<file path="src/rtl/coin_detect.sv">
// coin_detect: synchronises and debounces two coin sensors, then serialises coin
// events into single-cycle codes on coin_out with a guaranteed idle gap.
//   state | meaning
//   IDLE  | waiting for a pending coin (1-yuan first)
//   PULSE | code on coin_out for exactly one cycle; tally it
//   GAP   | hold coin_out at 0 for GAP_CYC cycles
module coin_detect #(
    parameter int DEBOUNCE_CYC = 4,
    parameter int GAP_CYC      = 1
) (
    input  logic       clk,
    input  logic       rst_n,
    input  logic       coin1_raw,
    input  logic       coin2_raw,
    output logic [1:0] coin_out,
    output logic       coin_err,
    output logic [7:0] total_yuan
);
    localparam int CW = $clog2(DEBOUNCE_CYC);
    localparam int GW = $clog2(GAP_CYC + 1);
    localparam logic [CW-1:0] CNT_LAST = CW'(DEBOUNCE_CYC - 1);
    localparam logic [GW-1:0] GAP_LAST = GW'(GAP_CYC - 1);

    typedef enum logic [1:0] {IDLE, PULSE, GAP} state_t;

    state_t            state_q;
    logic [1:0]        s1_q, s2_q;
    logic [1:0]        db_q, db_d;
    logic [1:0][CW-1:0] cnt_q, cnt_d;
    logic [1:0]        pend_q, pend_d;
    logic [1:0]        rise, clr;
    logic              lost;
    logic              err_q;
    logic [1:0]        out_q;
    logic [7:0]        tot_q;
    logic [GW-1:0]     gcnt_q;
    logic [8:0]        sum;

    // bit 0 carries the 1-yuan channel, bit 1 the 2-yuan channel
    always_comb begin
        db_d  = db_q;
        cnt_d = '0;
        for (int i = 0; i < 2; i++) begin
            if (s2_q[i] != db_q[i]) begin
                if (cnt_q[i] == CNT_LAST) begin
                    db_d[i] = s2_q[i];
                end else begin
                    cnt_d[i] = cnt_q[i] + CW'(1);
                end
            end
        end
    end

    assign rise   = db_d & ~db_q;
    assign clr[0] = (state_q == IDLE) && pend_q[0];
    assign clr[1] = (state_q == IDLE) && !pend_q[0] && pend_q[1];
    // a new event on the clearing edge re-arms the slot instead of being lost
    assign pend_d = rise | (pend_q & ~clr);
    assign lost   = |(rise & pend_q & ~clr);
    assign sum    = {1'b0, tot_q} + {7'b0, out_q};

    always_ff @(posedge clk or negedge rst_n) begin
        if (!rst_n) begin
            s1_q   <= '0;
            s2_q   <= '0;
            db_q   <= '0;
            cnt_q  <= '0;
            pend_q <= '0;
            err_q  <= 1'b0;
        end else begin
            s1_q   <= {coin2_raw, coin1_raw};
            s2_q   <= s1_q;
            db_q   <= db_d;
            cnt_q  <= cnt_d;
            pend_q <= pend_d;
            if (lost) begin
                err_q <= 1'b1;
            end
        end
    end

    always_ff @(posedge clk or negedge rst_n) begin
        if (!rst_n) begin
            state_q <= IDLE;
            out_q   <= 2'b00;
            tot_q   <= 8'd0;
            gcnt_q  <= '0;
        end else begin
            case (state_q)
                IDLE: begin
                    if (pend_q[0]) begin
                        out_q   <= 2'b01;
                        state_q <= PULSE;
                    end else if (pend_q[1]) begin
                        out_q   <= 2'b10;
                        state_q <= PULSE;
                    end
                end
                PULSE: begin
                    out_q   <= 2'b00;
                    tot_q   <= sum[8] ? 8'hFF : sum[7:0];
                    gcnt_q  <= '0;
                    state_q <= GAP;
                end
                GAP: begin
                    if (gcnt_q == GAP_LAST) begin
                        state_q <= IDLE;
                    end else begin
                        gcnt_q <= gcnt_q + GW'(1);
                    end
                end
                default: state_q <= IDLE;
            endcase
        end
    end

    assign coin_out   = out_q;
    assign coin_err   = err_q;
    assign total_yuan = tot_q;
endmodule

</file>
<file path="config.mk">
export PLATFORM = ihp-sg13g2
export DESIGN_NAME = coin_detect
export DESIGN_NICKNAME = d
export VERILOG_FILES = /design/src/rtl/coin_detect.sv
export SDC_FILE = /design/constraint.sdc
export NUM_CORES = 1
export LEC_CHECK = 0
export ABC_CLOCK_PERIOD_IN_PS = 1250
export BUFFER_PORTS_ARGS = -buffer_cell sg13g2_buf_2
export CAP_MARGIN = 20
export CELL_PAD_IN_SITES_DETAIL_PLACEMENT = 2
export CELL_PAD_IN_SITES_GLOBAL_PLACEMENT = 2
export CORE_ASPECT_RATIO = 0.9
export CORE_MARGIN = 22
export CORE_UTILIZATION = 38
export CTS_BUF_LIST = sg13g2_buf_16
export DETAILED_ROUTE_END_ITERATION = 12
export PLACE_DENSITY = 0.85
export SYNTH_ARGS = -nofsm -noshare
export SYNTH_HDL_FRONTEND = slang
export SYNTH_SLANG_ARGS = --single-unit
</file>
<file path="constraint.sdc">
create_clock -name clk -period 1.25 [get_ports clk]
set_input_delay 0.0625 -clock clk [delete_from_list [all_inputs] [get_ports clk]]
set_output_delay 0.0625 -clock clk [all_outputs]
set_load 0.02 [all_outputs]
</file>
After elaboration in Yosys (flattened, before gate mapping)
Cells that the tools add are included.
{"block": "word_totals", "regBits": 26}
{"block": "classes", "bitwise": 7, "addsub": 4, "eq_ne": 8, "n_mux": 18, "reduce_logical": 10}
{"operator": "$mux 2", "count": 9}
{"operator": "$add 8x2->9", "count": 1}
{"operator": "$and 2x2->2", "count": 4}
{"operator": "$mux 8", "count": 1}
{"operator": "$eq 2x2->1 const B", "count": 3}
{"operator": "$pmux 2 s3", "count": 1}
{"operator": "$mux 1", "count": 5}
{"operator": "$add 2x1->2 const B", "count": 2}
{"operator": "$not 2->2", "count": 2}
{"operator": "$pmux 2 s2", "count": 1}
{"operator": "$reduce_and 2->1", "count": 2}
{"operator": "$reduce_bool 2->1", "count": 2}
{"operator": "$logic_and 1x1->1", "count": 3}
{"operator": "$ne 3x3->1 const B", "count": 1}
{"operator": "$eq 2x1->1 const B", "count": 1}
{"operator": "$logic_not 2->1", "count": 1}
{"operator": "$ne 1x1->1", "count": 2}
{"operator": "$ne 2x2->1 const B", "count": 1}
{"operator": "$or 2x2->2", "count": 1}
{"operator": "$pmux 1 s2", "count": 1}
{"operator": "$reduce_or 2->1", "count": 1}
{"operator": "$add 1x1->1 const B", "count": 1}
{"operator": "$logic_not 1->1", "count": 1}

Logic depth before layout (Yosys ltp)
Gate-level depths: netlist (run 1).
{"block": "logic_depth", "ltp_word": 7, "depth_mapped": 5, "ltp_nobuf": 5}

Worst setup path after synthesis (run 1)
OpenSTA, ideal clock, no wires.
{"block": "synth_timing", "kind": "register -> register", "from": "reg tot_q[1], in the netlist total_yuan[1]", "to": "reg tot_q[6], in the netlist total_yuan[6]", "setup_slack_ns": 0.241, "arrival_time_ns": 0.890, "n_path_buf": 0, "t_required_ns": 1.131, "setup_time_ns": 0.119, "stages_incl_launch_ff": 5, "cell_sequence": "dfrbpq_1 -> a22oi_1 -> nor4_2 -> nand3_1 -> mux2_1"}
{"block": "synth_between", "elab_chain_len": 2}
{"element": "start, declared", "line": "35", "rtl": "logic [7:0] tot_q;"}
{"element": "start signal, assigned", "line": "101", "rtl": "tot_q <= sum[8] ? 8'hFF : sum[7:0];"}
{"element": "$add 8x2->9", "line": "60", "rtl": "assign sum = {1'b0, tot_q} + {7'b0, out_q};"}
{"element": "$mux 8", "line": "101"}
Every way passes these cells.
A chain may end at the register's enable or synchronous reset.

Worst setup path after layout (run 1)
Same ends and word-level chain as after synthesis.

==> impl_metrics.prom, run 1 <==
# TYPE chip_impl_metric gauge
chip_impl_metric{name="synth_area_per_cell",unit="um2"} 19.22
chip_impl_metric{name="final_nets",unit=""} 129
chip_impl_metric{name="seq_area_frac_synth",unit="%"} 63.09
chip_impl_info{name="timing.critical_path.slowest_stage_cell",value="nor4_2"} 1
chip_impl_info{name="grt_setup_unrepaired",value="no"} 1
chip_impl_metric{name="cpPeakStageDelay",unit="ns"} 0.27
chip_impl_metric{name="mappedNetlistNets",unit=""} 105
chip_impl_info{name="timing.critical_path.cells",value="nor2_1 -> nor4_2 -> nand3_1 -> mux2_1"} 1
chip_impl_metric{name="floorplan.die_area",unit="mm2"} 0.01334
chip_impl_metric{name="syn_inst",unit=""} 101
chip_impl_metric{name="worst_ep_arrival_time",unit="ns"} 1.15
chip_impl_metric{name="drtAntennaViolNets",unit=""} 0
chip_impl_metric{name="muxShareOfSynthArea",unit="%"} 2.804
chip_impl_metric{name="layout-drive-gt1-share",unit="%"} 17.46
chip_impl_metric{name="clk-insertion-delay-late",unit="ns"} 0.13
chip_impl_metric{name="worstMarginPinSlew",unit="ns"} 0.2506
chip_impl_metric{name="grt.overflow.total",unit=""} 0
chip_impl_metric{name="clk_transition_reported_paths",unit="ns"} 0.02
chip_impl_metric{name="core_area",unit="mm2"} 0.004812
chip_impl_metric{name="clock-skew-final",unit="ns"} 0.0008415
chip_impl_metric{name="tcrit_tclk_final",unit="%"} 90.61
chip_impl_metric{name="first_pass_grt_wire_length",unit="um"} 6062
chip_impl_metric{name="grt_start_max_net_pins",unit=""} 9
chip_impl_info{name="cp-start-kind",value="flop"} 1
chip_impl_metric{name="cts_num_sinks",unit=""} 25
chip_impl_metric{name="ys_ff_latch",unit=""} 25
chip_impl_metric{name="avgViaCountPerCell",unit=""} 6.571
chip_impl_metric{name="drtIter0Drc",unit=""} 13
chip_impl_metric{name="slew_violations",unit=""} 0
chip_impl_metric{name="cts_hold_buffers",unit=""} 0
chip_impl_info{name="critPathCaptureType",value="flop"} 1
chip_impl_info{name="run_status",value="complete, no violations"} 1
chip_impl_metric{name="detailroute.via_count",unit=""} 828
chip_impl_metric{name="drt_pass_1_iters",unit=""} 4
chip_impl_metric{name="htree_num_levels",unit=""} 2
chip_impl_metric{name="numCtsBuffers",unit=""} 5
chip_impl_metric{name="pin_count",unit=""} 15
chip_impl_metric{name="start_util",unit="%"} 40.35
chip_impl_info{name="hp-class",value="primary input to flop"} 1
chip_impl_metric{name="nWellTaps",unit=""} 0
chip_impl_metric{name="irDropWorstVdd",unit="V"} 0.004653
chip_impl_metric{name="post_cts.repair.setup_buffers",unit=""} 0
chip_impl_info{name="tritoncts",value="done"} 1
chip_impl_metric{name="groute.usage.overall",unit="%"} 4.271
chip_impl_info{name="critical_path_class",value="flop to flop"} 1
chip_impl_metric{name="mappedNetlistArea",unit="mm2"} 0.001941
chip_impl_metric{name="y_dimension_of_the_die",unit="um"} 111.8
chip_impl_metric{name="cellPowerDensity",unit="mW/mm2"} 1122
chip_impl_metric{name="period_needed",unit="ns"} 1.133
chip_impl_metric{name="flow.area_growth_from_synthesis",unit="%"} 20.19
chip_impl_metric{name="cts_resized",unit=""} 0
chip_impl_metric{name="drv.max_cap_violation_count",unit=""} 0
chip_impl_metric{name="place_congestion",unit=""} 0.4834
chip_impl_metric{name="clock_path_buffers",unit=""} 2
chip_impl_metric{name="grt_pass1_vias",unit=""} 896
chip_impl_info{name="layout.cells.most_common_list",value="dfrbpq_1 (25), buf_2 (14), nor2_1 (12)"} 1
chip_impl_metric{name="placementRows",unit=""} 17
chip_impl_metric{name="synth-xor-area-share",unit="%"} 2.991
chip_impl_metric{name="report.final.setup_viol",unit=""} 0
chip_impl_metric{name="synth_compound_area_share",unit="%"} 11.40
chip_impl_metric{name="fin_util",unit="%"} 48.49
chip_impl_metric{name="synth_simple_gate_area_share",unit="%"} 17.48
chip_impl_metric{name="antennaDiodeCount",unit=""} 0
chip_impl_metric{name="grt_antenna_before_repair",unit=""} 0
chip_impl_metric{name="post_synth_num_cell_types",unit=""} 22
chip_impl_metric{name="synth_top_area_share",unit="%"} 63.09
chip_impl_metric{name="ys_warn_count",unit=""} 1
chip_impl_metric{name="slew_headroom",unit="%"} 90.01
chip_impl_info{name="yosys-top-cells-area",value="dfrbpq_1 (63%), o21ai_1 (4.7%), nor2_1 (4.5%)"} 1
chip_impl_metric{name="final_hold_viol_count",unit=""} 0
chip_impl_metric{name="drt_drc_violations_left",unit=""} 0
chip_impl_metric{name="floorplan.die.width",unit="um"} 119.3
chip_impl_metric{name="post_drt_wl_per_cell",unit="um"} 29.56
chip_impl_metric{name="cp.required",unit="ns"} 1.27
chip_impl_info{name="root_buffer_cell",value="buf_16"} 1
chip_impl_metric{name="port_buffers",unit=""} 14
chip_impl_metric{name="dpl.hpwl",unit="um"} 2584
chip_impl_info{name="synth_comb_area_leader",value="simple AND/OR/NAND/NOR gates"} 1
chip_impl_info{name="synth_top_cell_by_area",value="dfrbpq_1"} 1
chip_impl_metric{name="worstPathMaxFanout",unit=""} 7
chip_impl_info{name="final_common_cell",value="dfrbpq_1"} 1
chip_impl_metric{name="fin_tns_setup",unit="ns"} 0
chip_impl_metric{name="drv_fanout",unit=""} 0
chip_impl_metric{name="routed_wl",unit="um"} 3725
chip_impl_metric{name="fmax_achieved",unit="MHz"} 882.9
chip_impl_metric{name="total_leakage_power",unit="uW"} 0.1654
## cell type report
class                   count  area (um2)
clock buffers               5       226.8
multi-input cells          68       673.1
flip-flops and latches     25        1225
fillers                   303        2478
clock inverters             3       16.33
repair buffers             17       148.8
inverters                   8       43.55
## flip-flops by register name, summed over array words and instances, names as in the netlist
register	count
cnt_q	4
coin_err	1
s2_q	2
coin_out	2
pend_q	2
total_yuan	8
db_q	2
state_q	2
s1_q	2
## path summary, 6_finish.rpt
| path | slack (ns) | depth (start not counted) | start | to |
|---|---|---|---|---|
| worst min register to register | 0.19 | 0 | s1_q[0] | s2_q[0] |
| worst max register to register | 0.12 | 4 | total_yuan[1] | total_yuan[6] |
| max in group asynchronous | 0.80 | 2 | rst_n | total_yuan[4] |
| worst min-delay path | 0.02 | 1 | coin2_raw | s1_q[1] |
| min in group asynchronous | 0.16 | 1 | rst_n | coin_out[0] |
| worst max-delay path | 0.12 | 4 | total_yuan[1] | total_yuan[6] |
## layer usage
metal	vias up	global-route usage (%)	share of wire, %	routed length (um)
Metal5	-	0	0	0
Metal4	0	0	0.62	23
Metal3	8	6.043	39	1469
Metal2	399	11.78	60	2232
Metal1	421	-	-	-
## cell families (layout without fill, tap and decap cells)
family | after synthesis | count (layout)
AOI/OAI and AO/OA | 23 | 23
xor gates and xnor gates | 4 | 4
buffers and inverters | 8 | 33
DFF | 25 | 25
muxes | 3 | 3
and+or+nand+nor | 38 | 38
## worst max-delay path, delay by kind of cell (launching register included)
kind	cells	cell delay, ns
AND/OR/NAND/NOR	3	0.59
multiplexers	1	0.17
flip-flops	1	0.25
## where the power goes
group / internal (uW) / switching, uW / total (uW)
registers: 1320 / 123 / 1440
clock network: 590 / 240 / 830
logic: 143 / 203 / 346
## stage by stage
step	area, um2	worst slack (ns)	instances	power (uW)	hold WS (ns)
6_report	2333	0.1173	126	2617	0.01569
5_1_grt	2333	0.02675	126	2722	0.005129
4_1_cts	2333	0.1066	126	2633	0.007855
3_5_place_dp	2090	0.1537	118	1778	0.1544
3_3_place_gp	2090	0.2087	118	1753	0.1536
2_1_floorplan	1941	0.2406	101	1640	0.09473
## synthesized netlist by cell type (all sizes together)
master / count
a21o: 1
a21oi: 9
a221oi: 1
a22oi: 2
and2: 1
and4: 2
dfrbpq: 25
inv: 8
mux2: 3
nand2: 10
nand2b: 1
nand3: 3
nand4: 1
nor2: 12
nor2b: 2
nor3: 2
nor4: 2
o21ai: 10
or2: 2
xnor2: 4
No activity file was read; power rests on OpenSTA's default activity.
==> inputs of run 2 (changes only) <==
--- a/config.mk
+++ b/config.mk
@@ -7,15 +7,16 @@
 export LEC_CHECK = 0
 export ABC_CLOCK_PERIOD_IN_PS = 1250
 export BUFFER_PORTS_ARGS = -buffer_cell sg13g2_buf_2
-export CAP_MARGIN = 20
+export CAP_MARGIN = 40
 export CELL_PAD_IN_SITES_DETAIL_PLACEMENT = 2
 export CELL_PAD_IN_SITES_GLOBAL_PLACEMENT = 2
 export CORE_ASPECT_RATIO = 0.9
 export CORE_MARGIN = 22
 export CORE_UTILIZATION = 38
-export CTS_BUF_LIST = sg13g2_buf_16
+export CTS_BUF_LIST = sg13g2_buf_4 sg13g2_buf_8 sg13g2_buf_16
 export DETAILED_ROUTE_END_ITERATION = 12
 export PLACE_DENSITY = 0.85
+export SKIP_LAST_GASP = 1
 export SYNTH_ARGS = -nofsm -noshare
 export SYNTH_HDL_FRONTEND = slang
 export SYNTH_SLANG_ARGS = --single-unit
==> run 2 against run 1 <==
Total power shrank 20%. Register-to-register slack gained 0.03 ns. Die area did not move. Sequential cell count did not move. Combinational power is 2% lower. Cell area down 5.2%.
==> impl_metrics.prom, run 2 (same netlist as run 1, synthesis figures left out) <==
# TYPE chip_impl_metric gauge
chip_impl_metric{name="worstMarginPinSlew",unit="ns"} 0.2485
chip_impl_metric{name="dpl.hpwl",unit="um"} 2584
chip_impl_metric{name="tcrit_tclk_final",unit="%"} 88.47
chip_impl_metric{name="final_nets",unit=""} 131
chip_impl_metric{name="grt_pass1_vias",unit=""} 878
chip_impl_metric{name="grt.overflow.total",unit=""} 0
chip_impl_info{name="hp-class",value="primary input to async pin"} 1
chip_impl_metric{name="worst_ep_arrival_time",unit="ns"} 1.18
chip_impl_metric{name="cts_resized",unit=""} 0
chip_impl_info{name="critPathCaptureType",value="flop"} 1
chip_impl_metric{name="drt_drc_violations_left",unit=""} 0
chip_impl_metric{name="htree_num_levels",unit=""} 2
chip_impl_metric{name="slew_headroom",unit="%"} 90.09
chip_impl_metric{name="slew_violations",unit=""} 0
chip_impl_metric{name="core_area",unit="mm2"} 0.004812
chip_impl_info{name="grt_setup_unrepaired",value="no"} 1
chip_impl_metric{name="clk-insertion-delay-late",unit="ns"} 0.19
chip_impl_metric{name="flow.area_growth_from_synthesis",unit="%"} 13.93
chip_impl_metric{name="first_pass_grt_wire_length",unit="um"} 5472
chip_impl_metric{name="fin_tns_setup",unit="ns"} 0
chip_impl_metric{name="drtIter0Drc",unit=""} 28
chip_impl_metric{name="worstPathMaxFanout",unit=""} 7
chip_impl_metric{name="drtAntennaViolNets",unit=""} 0
chip_impl_metric{name="drv.max_cap_violation_count",unit=""} 0
chip_impl_metric{name="clock-skew-final",unit="ns"} 0.003692
chip_impl_info{name="tritoncts",value="done"} 1
chip_impl_metric{name="fin_util",unit="%"} 45.97
chip_impl_metric{name="report.final.setup_viol",unit=""} 0
chip_impl_metric{name="cts_num_sinks",unit=""} 25
chip_impl_metric{name="pin_count",unit=""} 15
chip_impl_info{name="final_common_cell",value="dfrbpq_1"} 1
chip_impl_metric{name="detailroute.via_count",unit=""} 789
chip_impl_metric{name="layout-drive-gt1-share",unit="%"} 17.19
chip_impl_info{name="root_buffer_cell",value="buf_4"} 1
chip_impl_metric{name="grt_start_max_net_pins",unit=""} 9
chip_impl_metric{name="routed_wl",unit="um"} 3322
chip_impl_metric{name="cellPowerDensity",unit="mW/mm2"} 945.8
chip_impl_metric{name="drt_pass_1_iters",unit=""} 3
chip_impl_metric{name="placementRows",unit=""} 17
chip_impl_info{name="layout.cells.most_common_list",value="dfrbpq_1 (25), buf_2 (14), nor2_1 (12)"} 1
chip_impl_metric{name="irDropWorstVdd",unit="V"} 0.005363
chip_impl_metric{name="clock_path_buffers",unit=""} 2
chip_impl_metric{name="numCtsBuffers",unit=""} 5
chip_impl_metric{name="cp.required",unit="ns"} 1.32
chip_impl_metric{name="y_dimension_of_the_die",unit="um"} 111.8
chip_impl_metric{name="antennaDiodeCount",unit=""} 0
chip_impl_metric{name="finalPower",unit="uW"} 2092
chip_impl_info{name="run_status",value="complete, no violations"} 1
chip_impl_info{name="critical_path_class",value="flop to flop"} 1
chip_impl_metric{name="max_ffs_per_register",unit=""} 8
chip_impl_metric{name="floorplan.die.width",unit="um"} 119.3
chip_impl_metric{name="drv_fanout",unit=""} 0
chip_impl_metric{name="avgViaCountPerCell",unit=""} 6.164
chip_impl_metric{name="final_hold_viol_count",unit=""} 0
chip_impl_info{name="cp-start-kind",value="flop"} 1
chip_impl_metric{name="grt_antenna_before_repair",unit=""} 0
chip_impl_metric{name="nWellTaps",unit=""} 0
chip_impl_metric{name="start_util",unit="%"} 40.35
chip_impl_metric{name="clk_transition_reported_paths",unit="ns"} 0.05
chip_impl_metric{name="floorplan.die_area",unit="mm2"} 0.01334
chip_impl_metric{name="place_congestion",unit=""} 0.4834
chip_impl_metric{name="port_buffers",unit=""} 14
chip_impl_metric{name="total_leakage_power",unit="uW"} 0.1677
chip_impl_metric{name="post_drt_wl_per_cell",unit="um"} 25.95
chip_impl_metric{name="groute.usage.overall",unit="%"} 3.775
chip_impl_metric{name="fmax_achieved",unit="MHz"} 904.3
chip_impl_metric{name="period_needed",unit="ns"} 1.106
run 2: path summary, 6_finish.rpt:
| path | start | endpoint | slack [ns] | cells after the start |
|---|---|---|---|---|
| min | rst_n | coin_out[0] | 0.1 | 1 |
| min in group clk | s1_q[0] | s2_q[0] | 0.20 | 0 |
| max reg2reg | total_yuan[1] | total_yuan[6] | 0.14 | 4 |
| max | total_yuan[1] | total_yuan[6] | 0.14 | 4 |
| max in group asynchronous | rst_n | total_yuan[4] | 0.86 | 2 |
| min reg2reg | s1_q[0] | s2_q[0] | 0.20 | 0 |
run 2: stage by stage:
step	instances	hold slack, ns	area [um2]	setup WS [ns]
after floorplan	101	0.09473	1941	0.2406
after global placement	118	0.1536	2090	0.2087
after detailed placement	118	0.1544	2090	0.1537
after CTS	128	0.09831	2212	0.1317
after global routing	128	0.09729	2212	0.06009
final	128	0.09717	2212	0.1441
run 2: routing by layer:
metal   routed length [um]  GRT usage [%]  vias to the layer above
Metal3                1368          5.583                        0
Metal1                   -              -                      422
Metal2                1953          10.09                      367
Metal5                   0              0                        -
Metal4                   0              0                        0
run 2: worst max-delay path, cell delays in order (launching register included):
cell	delay [ns]
dfrbpq_1	0.25
a22oi_1	0.12
nor4_2	0.27
nand3_1	0.18
mux2_1	0.17
run 2: where the power goes:
group / switching [uW] / internal (uW)
registers: 114 / 1310
logic: 194 / 146
clock network: 172 / 155
total: 480 / 1610
run 2: timing repair:
action,CTS,global route
setup endpoints to repair,0,0
hold buffers,2,0
hold endpoints to repair,2,0
setup buffers,0,0
run 2: cell type report:
cell class                      instances  area [um2]
Fill cell                             318        2600
Clock buffer                            5       72.58
Inverter                                8       43.55
Multi-Input combinational cell         68       673.1
Timing Repair Buffer                   19       181.4
Sequential cell                        25        1225
Clock inverter                          3       16.33
==> inputs of run 3 (changes only) <==
--- a/config.mk
+++ b/config.mk
@@ -5,17 +5,17 @@
 export SDC_FILE = /design/constraint.sdc
 export NUM_CORES = 1
 export LEC_CHECK = 0
-export ABC_CLOCK_PERIOD_IN_PS = 1250
+export ABC_CLOCK_PERIOD_IN_PS = 1300
 export BUFFER_PORTS_ARGS = -buffer_cell sg13g2_buf_2
 export CAP_MARGIN = 40
 export CELL_PAD_IN_SITES_DETAIL_PLACEMENT = 2
 export CELL_PAD_IN_SITES_GLOBAL_PLACEMENT = 2
 export CORE_ASPECT_RATIO = 0.9
 export CORE_MARGIN = 22
-export CORE_UTILIZATION = 38
+export CORE_UTILIZATION = 41
 export CTS_BUF_LIST = sg13g2_buf_4 sg13g2_buf_8 sg13g2_buf_16
 export DETAILED_ROUTE_END_ITERATION = 12
-export PLACE_DENSITY = 0.85
+export PLACE_DENSITY = 0.93
 export SKIP_LAST_GASP = 1
 export SYNTH_ARGS = -nofsm -noshare
 export SYNTH_HDL_FRONTEND = slang
==> constraint.sdc (replaced) <==
create_clock -name clk -period 1.3 [get_ports clk]
set_input_delay 0.065 -clock clk [delete_from_list [all_inputs] [get_ports clk]]
set_output_delay 0.065 -clock clk [all_outputs]
set_load 0.02 [all_outputs]
==> run 3 against run 2 <==
Non-clock buffer count rose by 1. Sequential power fell by 4%. Hold slack got worse by 0.00074 ns. Critical path depth did not move. Highest routed layer is now Metal4. Critical path type unchanged.
==> impl_metrics.prom, run 3 (same netlist as run 1, synthesis figures left out) <==
# TYPE chip_impl_metric gauge
chip_impl_metric{name="placed_cell_area",unit="mm2"} 0.002099
chip_impl_metric{name="total_leakage_power",unit="uW"} 0.1552
chip_impl_metric{name="final_hold_viol_count",unit=""} 0
chip_impl_metric{name="drv.max_cap_violation_count",unit=""} 0
chip_impl_metric{name="clock_path_buffers",unit=""} 2
chip_impl_metric{name="place_congestion",unit=""} 0.4942
chip_impl_info{name="grt_setup_unrepaired",value="no"} 1
chip_impl_metric{name="period_needed",unit="ns"} 1.122
chip_impl_metric{name="avgViaCountPerCell",unit=""} 6.349
chip_impl_info{name="critPathCaptureType",value="flop"} 1
chip_impl_info{name="layout.cells.most_common_list",value="dfrbpq_1 (25), buf_2 (15), nor2_1 (12)"} 1
chip_impl_metric{name="cp.required",unit="ns"} 1.38
chip_impl_metric{name="post_cts.repair.setup_buffers",unit=""} 0
chip_impl_metric{name="place.detailed.instances",unit=""} 119
chip_impl_metric{name="y_dimension_of_the_die",unit="um"} 109.3
chip_impl_metric{name="fmax_achieved",unit="MHz"} 891.6
chip_impl_metric{name="htree_num_levels",unit=""} 2
chip_impl_metric{name="grt_pass1_vias",unit=""} 856
chip_impl_metric{name="flow.area_growth_from_synthesis",unit="%"} 14.39
chip_impl_metric{name="clk-insertion-delay-late",unit="ns"} 0.20
chip_impl_metric{name="sequential_cell_area",unit="mm2"} 0.001225
chip_impl_info{name="timing.rr.end",value="total_yuan[6]"} 1
chip_impl_info{name="worstSetupEndpoint",value="total_yuan[6]"} 1
chip_impl_metric{name="final_area",unit="mm2"} 0.002221
chip_impl_metric{name="post_drt_wl_per_cell",unit="um"} 27.29
chip_impl_info{name="tritoncts",value="done"} 1
chip_impl_metric{name="pin_count",unit=""} 15
chip_impl_metric{name="drt_drc_violations_left",unit=""} 0
chip_impl_metric{name="slew_violations",unit=""} 0
chip_impl_metric{name="layout-drive-gt1-share",unit="%"} 17.83
chip_impl_metric{name="start_util",unit="%"} 41.96
chip_impl_metric{name="placementRows",unit=""} 17
chip_impl_metric{name="grt_antenna_before_repair",unit=""} 0
chip_impl_metric{name="groute.usage.overall",unit="%"} 3.999
chip_impl_metric{name="dpl.hpwl",unit="um"} 2694
chip_impl_metric{name="routed_wl",unit="um"} 3521
chip_impl_metric{name="drtIter0Drc",unit=""} 29
chip_impl_info{name="cp-start-kind",value="flop"} 1
chip_impl_metric{name="worstPathMaxFanout",unit=""} 7
chip_impl_info{name="hp-class",value="primary input to async pin"} 1
chip_impl_metric{name="clock-skew-final",unit="ns"} 0.005169
chip_impl_metric{name="r2r_cell_count",unit=""} 4
chip_impl_metric{name="cts_num_sinks",unit=""} 25
chip_impl_metric{name="report.final.setup_viol",unit=""} 0
chip_impl_metric{name="fin_tns_setup",unit="ns"} 0
chip_impl_metric{name="fin_util",unit="%"} 48.00
chip_impl_metric{name="detailroute.via_count",unit=""} 819
chip_impl_metric{name="timing.reg2reg.setup_slack",unit="ns"} 0.18
chip_impl_metric{name="numCtsBuffers",unit=""} 5
chip_impl_metric{name="floorplan.die_area",unit="mm2"} 0.01273
chip_impl_metric{name="grt.overflow.total",unit=""} 0
chip_impl_metric{name="irDropWorstVdd",unit="V"} 0.003950
chip_impl_metric{name="clk_transition_reported_paths",unit="ns"} 0.05
chip_impl_metric{name="finish.cell_count_without_fillers",unit=""} 129
chip_impl_metric{name="fin_ws",unit="ns"} 0.1784
chip_impl_metric{name="drv_fanout",unit=""} 0
chip_impl_metric{name="port_buffers",unit=""} 14
chip_impl_metric{name="antennaDiodeCount",unit=""} 0
chip_impl_metric{name="core_area",unit="mm2"} 0.004627
chip_impl_metric{name="post_place_worst_slack",unit="ns"} 0.1971
chip_impl_metric{name="worst_ep_arrival_time",unit="ns"} 1.20
chip_impl_metric{name="area_used_by_multi_input_combinational_logic",unit="um2"} 673.1
chip_impl_metric{name="grt_start_max_net_pins",unit=""} 9
chip_impl_info{name="critical_path_class",value="flop to flop"} 1
chip_impl_metric{name="floorplan.die.width",unit="um"} 116.5
chip_impl_metric{name="final.fill_count",unit=""} 309
chip_impl_metric{name="cellPowerDensity",unit="mW/mm2"} 910.4
chip_impl_info{name="r2r-start",value="total_yuan[1]"} 1
chip_impl_metric{name="nWellTaps",unit=""} 0
chip_impl_info{name="final_common_cell",value="dfrbpq_1"} 1
chip_impl_info{name="run_status",value="complete, no violations"} 1
chip_impl_metric{name="slew_headroom",unit="%"} 89.76
chip_impl_metric{name="drt_pass_1_iters",unit=""} 4
chip_impl_info{name="root_buffer_cell",value="buf_4"} 1
chip_impl_metric{name="worstMarginPinSlew",unit="ns"} 0.2567
chip_impl_metric{name="drtAntennaViolNets",unit=""} 0
chip_impl_metric{name="final_nets",unit=""} 132
chip_impl_metric{name="max_ffs_per_register",unit=""} 8
chip_impl_metric{name="tcrit_tclk_final",unit="%"} 86.28
chip_impl_info{name="worst_setup_path_startpoint",value="total_yuan[1]"} 1
chip_impl_metric{name="first_pass_grt_wire_length",unit="um"} 5572
## run 3: cell count changes in the layout (fill, tap and decap cells not counted), sizes merged
| cell | previous run | this run |
|---|---|---|
| buf | 22 | 23 |
## run 3: metrics by stage
| step | power, uW | hold slack (ns) |
|---|---|---|
| after floorplan | 1577 | 0.09723 |
| after global placement | 1680 | 0.1558 |
| after detailed placement | 1715 | 0.1567 |
| after CTS | 2040 | 0.09429 |
| after global routing | 2113 | 0.08960 |
| final | 2022 | 0.09643 |
## run 3: repair_timing
| action | CTS | global route |
|---|---|---|
| hold buffers | 2 | 0 |
| gates resized for setup | 0 | 0 |
| hold endpoints to repair | 2 | 0 |
## run 3: power breakdown
| part | switching [uW] | internal (uW) |
|---|---|---|
| registers | 114 | 1260 |
| clock network | 170 | 149 |
| logic | 186 | 141 |
| total | 471 | 1550 |
## run 3: how the worst min path moves through the flow
| stage | end | cells past startpoint | startpoint | slack, ns |
|---|---|---|---|---|
| floorplan | s1_q[0] | 0 | coin1_raw | 0.1 |
| global placement | s1_q[1] | 1 | coin2_raw | 0.16 |
| detailed placement | s1_q[1] | 1 | coin2_raw | 0.16 |
| CTS | s1_q[0] | 1 | rst_n | 0.09 |
| global route | s1_q[1] | 1 | rst_n | 0.09 |
| finish | s1_q[1] | 1 | rst_n | 0.1 |
## run 3: final cells by class
class | count | share of cell area (%)
inverter | 8 | 1.961
timing repair buffer | 20 | 8.578
sequential | 25 | 55.15
clock inverter | 3 | 0.7353
multi-input combinational | 68 | 30.31
clock buffer | 5 | 3.268
## run 3: layer usage
layer	share of wire, %	track usage, %	routed length [um]	vias to the layer above
Metal5	0	0	0	-
Metal4	0.51	0	18	0
Metal3	40	5.408	1404	5
Metal2	60	11.39	2099	387
Metal1	-	-	-	427
## run 3: worst max-delay path, stage by stage (launching register included)
cell      delay, ns
dfrbpq_1       0.25
a22oi_1        0.12
nor4_2         0.27
nand3_1        0.18
mux2_1         0.17
